### src/rtl/uart_echo_buffer.sv
// uart_echo_buffer
//   Sits between the UART receiver and transmitter. Each rising edge of
//   rx_ready captures rx_data_in into a DEPTH x 8 FIFO. A transmit FSM then
//   replays the queued bytes using a one-cycle tx_start pulse and follows
//   tx_busy, with a timeout in case the transmitter never reports busy.
//
//   Parameters:
//     DEPTH        FIFO entries (power of two, >= 2)
//     BUSY_TIMEOUT cycles spent waiting for tx_busy to rise before the byte
//                  counts as sent
//
//   Ports:
//     clk, rst_n     system clock, asynchronous active-low reset
//     rx_ready       receiver byte-valid level (rising edge used)
//     rx_data_in     received byte
//     parity_error   receiver parity flag, qualified with rx_ready
//     tx_busy        transmitter busy
//     tx_start       one-cycle transmit request (registered)
//     tx_data_out    byte to transmit (registered)
//     fifo_count     FIFO occupancy 0..DEPTH
//     overflow       sticky: byte dropped, FIFO full
//     rx_err         sticky: byte dropped, parity error
//
//   Build option:
//     UART_ECHO_CRLF_EN  when defined, a transmitted 0x0D is followed by an
//                        inserted 0x0A using the same handshake.

module uart_echo_buffer #(
  parameter int DEPTH        = 16,
  parameter int BUSY_TIMEOUT = 15
) (
  input  logic                       clk,
  input  logic                       rst_n,
  input  logic                       rx_ready,
  input  logic [7:0]                 rx_data_in,
  input  logic                       parity_error,
  input  logic                       tx_busy,
  output logic                       tx_start,
  output logic [7:0]                 tx_data_out,
  output logic [$clog2(DEPTH):0]     fifo_count,
  output logic                       overflow,
  output logic                       rx_err
);

  localparam int AW = $clog2(DEPTH);
  localparam int TW = $clog2(BUSY_TIMEOUT + 1);

  typedef enum logic [2:0] {
    S_IDLE,
    S_START,
    S_WAIT_BUSY,
    S_WAIT_DONE,
    S_NEXT
  } state_t;

  state_t          state, next_state;

  logic [7:0]      mem [DEPTH];
  logic [AW-1:0]   wr_ptr, rd_ptr;
  logic            rx_ready_q;
  logic            rx_rise;
  logic            full, empty;
  logic            push, pop, drop_full, drop_parity;
  logic            start_d, load_lf;
  logic            tmo_clr, tmo_inc;
  logic [TW-1:0]   tmo_cnt, tmo_cnt_plus;

  assign rx_rise      = rx_ready & ~rx_ready_q;
  assign full         = (fifo_count == (AW+1)'(DEPTH));
  assign empty        = (fifo_count == '0);
  assign tmo_cnt_plus = tmo_cnt + 1'b1;

  // A push into a full FIFO is still accepted when the FSM pops that cycle.
  assign drop_parity = rx_rise & parity_error;
  assign push        = rx_rise & ~parity_error & (~full | pop);
  assign drop_full   = rx_rise & ~parity_error & full & ~pop;

  // ---------------------------------------------------------------------
  // Transmit FSM: next-state and control
  // ---------------------------------------------------------------------
  always_comb begin
    next_state = state;
    pop        = 1'b0;
    start_d    = 1'b0;
    load_lf    = 1'b0;
    tmo_clr    = 1'b0;
    tmo_inc    = 1'b0;
    case (state)
      S_IDLE: begin
        if (!empty && !tx_busy) begin
          pop        = 1'b1;
          start_d    = 1'b1;
          next_state = S_START;
        end
      end
      S_START: begin
        tmo_clr    = 1'b1;
        next_state = S_WAIT_BUSY;
      end
      S_WAIT_BUSY: begin
        if (tx_busy) begin
          next_state = S_WAIT_DONE;
        end else begin
          tmo_inc = 1'b1;
          if (tmo_cnt_plus == TW'(BUSY_TIMEOUT)) begin
            next_state = S_NEXT;
          end
        end
      end
      S_WAIT_DONE: begin
        if (!tx_busy) begin
          next_state = S_NEXT;
        end
      end
      S_NEXT: begin
`ifdef UART_ECHO_CRLF_EN
        // tx_data_out still holds the byte just completed.
        if (tx_data_out == 8'h0D) begin
          load_lf    = 1'b1;
          start_d    = 1'b1;
          next_state = S_START;
        end else begin
          next_state = S_IDLE;
        end
`else
        next_state = S_IDLE;
`endif
      end
      default: next_state = S_IDLE;
    endcase
  end

  always_ff @(posedge clk or negedge rst_n) begin
    if (!rst_n) begin
      state <= S_IDLE;
    end else begin
      state <= next_state;
    end
  end

  // ---------------------------------------------------------------------
  // Registered outputs, timeout counter, capture edge detect
  // ---------------------------------------------------------------------
  always_ff @(posedge clk or negedge rst_n) begin
    if (!rst_n) begin
      tx_start    <= 1'b0;
      tx_data_out <= '0;
      tmo_cnt     <= '0;
      rx_ready_q  <= 1'b0;
      overflow    <= 1'b0;
      rx_err      <= 1'b0;
    end else begin
      tx_start   <= start_d;
      rx_ready_q <= rx_ready;
      if (pop) begin
        tx_data_out <= mem[rd_ptr];
      end else if (load_lf) begin
        tx_data_out <= 8'h0A;
      end
      if (tmo_clr) begin
        tmo_cnt <= '0;
      end else if (tmo_inc) begin
        tmo_cnt <= tmo_cnt_plus;
      end
      if (drop_full) begin
        overflow <= 1'b1;
      end
      if (drop_parity) begin
        rx_err <= 1'b1;
      end
    end
  end

  // ---------------------------------------------------------------------
  // FIFO pointers and occupancy
  // ---------------------------------------------------------------------
  always_ff @(posedge clk or negedge rst_n) begin
    if (!rst_n) begin
      wr_ptr     <= '0;
      rd_ptr     <= '0;
      fifo_count <= '0;
    end else begin
      if (push) begin
        wr_ptr <= wr_ptr + 1'b1;
      end
      if (pop) begin
        rd_ptr <= rd_ptr + 1'b1;
      end
      case ({push, pop})
        2'b10:   fifo_count <= fifo_count + 1'b1;
        2'b01:   fifo_count <= fifo_count - 1'b1;
        default: fifo_count <= fifo_count;
      endcase
    end
  end

  // Storage needs no reset; entries are only read after being written.
  always_ff @(posedge clk) begin
    if (push) begin
      mem[wr_ptr] <= rx_data_in;
    end
  end

endmodule
### config.mk
export PLATFORM = ihp-sg13g2
export DESIGN_NAME = uart_echo_buffer
export DESIGN_NICKNAME = d
export VERILOG_FILES = /design/src/rtl/uart_echo_buffer.sv
export SDC_FILE = /design/constraint.sdc
export NUM_CORES = 1
export LEC_CHECK = 0
export BUFFER_PORTS_ARGS = -buffer_cell sg13g2_buf_2
export CORE_AREA = 25 25 211 214
export DETAILED_ROUTE_END_ITERATION = 10
export DIE_AREA = 0 0 236 239
export SLEW_MARGIN = 30
export SYNTH_ARGS = -nofsm -noshare
export SYNTH_HDL_FRONTEND = slang
export SYNTH_SLANG_ARGS = --single-unit
### constraint.sdc
create_clock -name clk -period 1.11 [get_ports clk]
set_input_delay 0.222 -clock clk [delete_from_list [all_inputs] [get_ports clk]]
set_output_delay 0.222 -clock clk [all_outputs]
set_load 0.01 [all_outputs]
* Word-level counts from Yosys, hierarchy flattened
Memory sizes are Yosys's and may differ from the RTL's. A register that Yosys moved wholly into a read port is not among the register bits.
Cells that the tools add are included.
** Word-level totals
- Flip-flop bits (word level) :: 24
- Bits in writable memories :: 128
- Logic and storage cells :: 60
- Memories kept :: 1
** Cells by class
- Add/sub/neg operators :: 5
- Equal/unequal tests :: 10
- Multiplexer cells :: 15
- Bitwise gates (word level) :: 11
- Reductions and logical operators :: 9
** Memories
- mem :: depth 16, width 8, rd ports 1, clocked after memory_dff 1, wr ports 1, RTL line 58 : logic [7:0] mem [DEPTH];
** Operators with widths (number)
- $add 4x1->4 const B :: 3
- $mux 3 :: 4
- $pmux 3 s4 :: 1
- $pmux 5 s2 :: 1
- $mux 4 :: 2
- $mux 1 :: 7
- $and 1x1->1 :: 6
- $eq 3x2->1 const B :: 2
- $add 5x1->5 const B :: 1
- $eq 5x5->1 const B :: 1
- $logic_not 5->1 :: 1
- $sub 5x1->5 const B :: 1
- $eq 4x4->1 const B :: 1
- $ne 2x2->1 const B :: 2
- $not 1->1 :: 4
- $reduce_bool 2->1 :: 2
- $eq 3x1->1 const B :: 1
- $logic_not 1->1 :: 3
- $logic_not 3->1 :: 1
- $ne 3x3->1 const B :: 1
- $reduce_and 3->1 :: 1
- $eq 2x1->1 const B :: 1
- $eq 2x2->1 const B :: 1
- $logic_and 1x1->1 :: 1
- $or 1x1->1 :: 1

* Longest topological paths before layout
- Depth after elaboration :: 9
- Mapped depth :: 8
- Gate-level depth less buffers :: 5

* Worst setup path after synthesis
OpenSTA, ideal clock, no wires.
- Kind :: flip-flop to flip-flop
- From :: reg state[2]
- To :: mem mem[12][1]
- Library setup time :: 0.118 ns
- Arrival time :: 1.101 ns
- Required time :: 0.992 ns
- Setup slack :: -0.109 ns
- Cell stages (with the launch flop) :: 9
- Path buffers :: 4
- Period minus slack after synthesis :: 1.219 ns
- Path through :: dfrbpq_1 > buf_4 > or4_1 > buf_4 > a21oi_2 > buf_8 > nand4_1 > buf_8 > mux2_1
** On the way
- Word-level cells in the longest chain between the ends :: 6
** Ends and longest elaborated chain
- from (decl) :: RTL line 56 : state_t state, next_state;
- from (signal assigned) :: RTL line 137 : state <= next_state;
- $logic_not 3->1 :: RTL line 88 : case (state)
- $mux 1 :: RTL line 88
- $or 1x1->1 :: RTL line 75 : assign push = rx_rise & ~parity_error & (~full | pop);
- $and 1x1->1 :: RTL line 75
- $mux 1 :: RTL line 199 : if (push) begin
- $mux 1 (not written as such) :: RTL line 200 : mem[wr_ptr] <= rx_data_in;
- to (decl) :: RTL line 58
No other way between the ends.

* Final worst setup path
- From :: reg fifo_count[3]
- To :: mem mem[7][3]
** On the way
- Word-level cells in the longest chain between the ends :: 9
- Elaborated cells on any way between the ends :: 11
- Those cells by class :: 1 x eq/ne; 4 x mux; 3 x bitwise; 3 x reduce/logical
** Ends and longest elaborated chain
- from (decl) :: RTL line 40 : output logic [$clog2(DEPTH):0] fifo_count,
- from (signal assigned) :: RTL line 190 : 2'b10: fifo_count <= fifo_count + 1'b1;
- from (signal assigned) :: RTL line 191 : 2'b01: fifo_count <= fifo_count - 1'b1;
- from (signal assigned) :: RTL line 192 : default: fifo_count <= fifo_count;
- $logic_not 5->1 :: RTL line 70 : assign empty = (fifo_count == '0);
- $logic_not 1->1 :: RTL line 90 : if (!empty && !tx_busy) begin
- $logic_and 1x1->1 :: RTL line 90
- $mux 1 :: RTL line 90
- $mux 1 :: RTL line 88
- $or 1x1->1 (*) :: RTL line 75
- $and 1x1->1 (*) :: RTL line 75
- $mux 1 (*) :: RTL line 199
- $mux 1 (not written as such) (*) :: RTL line 200
Every way passes the cells marked *; elsewhere a longest branch is shown, timed or not.

==> impl_metrics.py <==
metrics = {
    "critical_path": {
        "reg2reg_from": "fifo_count[3]",
        "startpoint_type": "flop",
        "crit_type": "flop to flop",
        "endpoint_kind": "flop",
        "crit_fanout": 6,
        "reg2regPathDepth": 8,
        "critPathRequiredTime_ns": 1.36,
        "r2r_end": "mem[7][3]",
        "crit_arrival_ns": 1.50,
        "reg2reg_slack_ns": -0.14,
    },
    "layout": {
        "multi_input_area_um2": 5050,
        "fin_area_um2": 16900,
        "n_fill_cell": 1825,
        "seqCellArea_um2": 7840,
        "final_core_util_pct": 49.1,
        "syn2layout_area_growth_pct": 23.7,
        "layout.nets": 765,
        "drive_gt1_share_pct": 17.7,
        "n_antenna_cell": 0,
        "layout.cells.non_filler": 750,
    },
    "placement": {
        "portBuffers": 28,
        "placed_area_um2": 15200,
        "gp_congestion": 0.463,
        "place_inst": 694,
        "dp_hpwl_um": 17400,
    },
    "clock_network": {
        "clock_sinks": 160,
        "cts_tree": "built",
        "clkLatencyLatePin_ns": 0.37,
        "postCtsHoldBufs": 0,
        "root_buffer": "buf_8",
        "clkTransAtPathRegs_ns": 0.03,
        "numCtsBuffers": 49,
        "clk_path_buf_depth": 3,
        "h-tree-depth": 5,
    },
    "power": {
        "p_comb_share_pct": 23.3,
        "peakVddDrop_mv": 26.5,
        "p_sw_share_pct": 19.9,
        "totalPowerFinal_w": 0.0225,
        "clkPwrFrac_pct": 27.3,
        "p_seq_share_pct": 49.5,
        "intPower_w": 0.0180,
        "p_switching_w": 0.00448,
        "power.leakage_nw": 1220,
        "p_per_area_nw_per_um2": 1340,
    },
    "timing": {
        "slew_headroom_pct": 84.5,
        "setup_viol": 143,
        "fmax_mhz": 797,
        "finalClockSkew_ns": 0.00700,
        "final.period_utilization_pct": 113,
        "fin_crit_ns": 1.25,
        "drv_fanout": 1,
        "hold_ws_ns": 0.0279,
        "hold_viol": 0,
        "worst_slew_pin_slew_ns": 0.388,
        "setup_ws_ns": -0.145,
        "rsz0062_at_grt": "yes",
        "maxSlewViolCount": 0,
    },
    "floorplanning": {
        "die_h_um": 239,
        "row_count": 49,
        "ioPinCount": 29,
        "nWellTaps": 0,
        "die_w_um": 236,
        "start_util_pct": 39.7,
        "coreArea_um2": 34300,
        "die-area_um2": 56400,
    },
    "outcome": {
        "status": "complete, but fails checks",
        "violations": "fanout limit, setup timing",
    },
    "route": {
        "num_vias": 4470,
        "routed_wl_um": 23900,
        "viasPerCell": 5.96,
        "detail_route.first_pass.iterations": 4,
        "ant_nets": 0,
        "drt_iter0_markers": 274,
        "wl_per_cell_um": 31.9,
        "drc": 0,
    },
    "worst_hold_path": {
        "hp-start": "rx_ready",
        "hp-class": "input pin to flop",
        "holdPathEnd": "rx_ready_q",
        "hold_depth": 2,
    },
    "global_route": {
        "overflow": 0,
        "antenna_found_initial": 0,
        "grt.total_usage_pct": 5.80,
        "grt_pass1_vias": 4855,
        "grt_first_pass_wirelength_um": 36500,
        "grt_max_degree": 17,
    },
    "synth": {
        "synth_top_area_share_pct": 57.5,
        "yosysWarnings": 1,
        "synthSimpleGateAreaFrac_pct": 4.69,
        "yosysMostFrequentCell": "dfrbpq_1",
        "synth_seq_area_share_pct": 57.5,
        "synth_compound_area_share_pct": 1.32,
        "yosys_register_bits": 160,
        "ys_top_cells_by_area": "dfrbpq_1 58%, mux2_1 18%, mux4_1 11%, buf_8 2.9%, buf_1 1.4%",
        "synth_commonest_cells": "160 x dfrbpq_1, 136 x mux2_1, 40 x mux4_1, 26 x buf_1",
        "ys_types": 31,
        "syn_avg_cell_area_um2": 27.3,
        "synth_comb_area_leader": "multiplexers",
        "mappedNetlistArea_um2": 13600,
        "synth_top_cell_by_area": "dfrbpq_1",
        "synthMuxAreaShare_pct": 29.3,
        "post_synth_inst_count": 499,
        "synthFlopType": "dfrbpq_1",
        "synth-xor-area-share_pct": 1.49,
    },
    "flow_run": {
        "maxCapViolCount": 0,
    },
}
-- power by group through the flow --
stage          logic, W  registers [W]  clock network, W
2_1_floorplan   0.00397         0.0109                 0
3_3_place_gp    0.00506         0.0111                 0
3_5_place_dp    0.00514         0.0112                 0
4_1_cts         0.00519         0.0112           0.00623
5_1_grt         0.00560         0.0113           0.00650
6_report        0.00524         0.0111           0.00615
-- registers in the layout, indices dropped and copies added, names as in the netlist --
register / count
mem: 128
tx_data_out: 8
fifo_count: 5
rd_ptr: 4
tmo_cnt: 4
wr_ptr: 4
state: 3
overflow: 1
rx_err: 1
rx_ready_q: 1
tx_start: 1
-- logic make-up after synthesis --
kind of cell | count (synthesis)
mux | 176
flops | 160
simple gates | 69
buf+inv | 61
compound gates | 18
xor+xnor | 14
other cells | 1
-- layout make-up --
class	count	area share [%]
multi-input cells	277	30.0
inverters	6	0.194
clock buffers	49	8.93
repair buffers	130	8.84
flip-flops and latches	160	46.5
tie cells	128	5.51
-- metal layers --
metal | part of all wire, % | vias to the layer above | wire length [um] | track usage [%]
Metal5 | 0 | - | 0 | 0
Metal4 | 2.7 | 0 | 643 | 0
Metal3 | 42 | 76 | 10000 | 8.84
Metal2 | 55 | 2025 | 13300 | 14.9
Metal1 | - | 2369 | - | -
-- worst max-delay path, stage by stage (launching register included) --
cell and delay (ns):
dfrbpq_1 0.19, nor4_2 0.16, and2_1 0.14, a21oi_2 0.10
buf_2 0.12, nand3_1 0.06, buf_1 0.08, buf_4 0.12
mux2_1 0.17
-- what timing repair did --
action | CTS | global route
pin swaps | 1 | 4
endpoints found under the setup margin | 142 | 152
endpoints found under the hold margin | 0 | 0
gates resized for setup | 5 | 18
setup buffers | 1 | 6
-- per-stage QoR --
step / TNS (ns) / worst slack [ns]
floorplan: -9.35 / -0.0888
global placement: -23.69 / -0.220
detailed placement: -24.81 / -0.237
CTS: -16.11 / -0.178
global route: -27.19 / -0.239
finish: -13.71 / -0.145
-- layout by cell type, fill, tap and decap left out, types with 2 or more instances in the layout --
cell type | Yosys | layout
dfrbpq_1 | 160 | 159
mux2_1 | 136 | 136
tiehi | 1 | 128
buf_1 | 26 | 54
buf_8 | 17 | 45
mux4_1 | 40 | 40
buf_2 | 6 | 38
buf_4 | 6 | 23
buf_16 | 0 | 19
nand3_1 | 17 | 17
nor2_1 | 10 | 10
nand2_1 | 10 | 9
xnor2_1 | 8 | 8
o21ai_1 | 8 | 8
nand4_1 | 7 | 7
inv_1 | 6 | 6
xor2_1 | 6 | 6
nor2b_1 | 5 | 5
a21oi_1 | 6 | 5
nor4_2 | 1 | 4
nor3_1 | 4 | 4
and2_1 | 3 | 3
nand2b_1 | 3 | 3
or4_1 | 2 | 2
a21oi_2 | 1 | 2
or2_1 | 2 | 2
-- worst max-delay path by stage --
stage / start / end / depth (start not counted)
3_3_place_gp: tx_busy / mem[7][2] / 7
5_1_grt: state[2] / mem[0][1] / 6
3_5_place_dp: tx_busy / mem[7][3] / 7
2_1_floorplan: state[2] / mem[2][0] / 8
4_1_cts: state[2] / mem[7][6] / 6
6_report: fifo_count[3] / mem[7][3] / 8
Note: power is estimated with default switching activity, not from simulation.
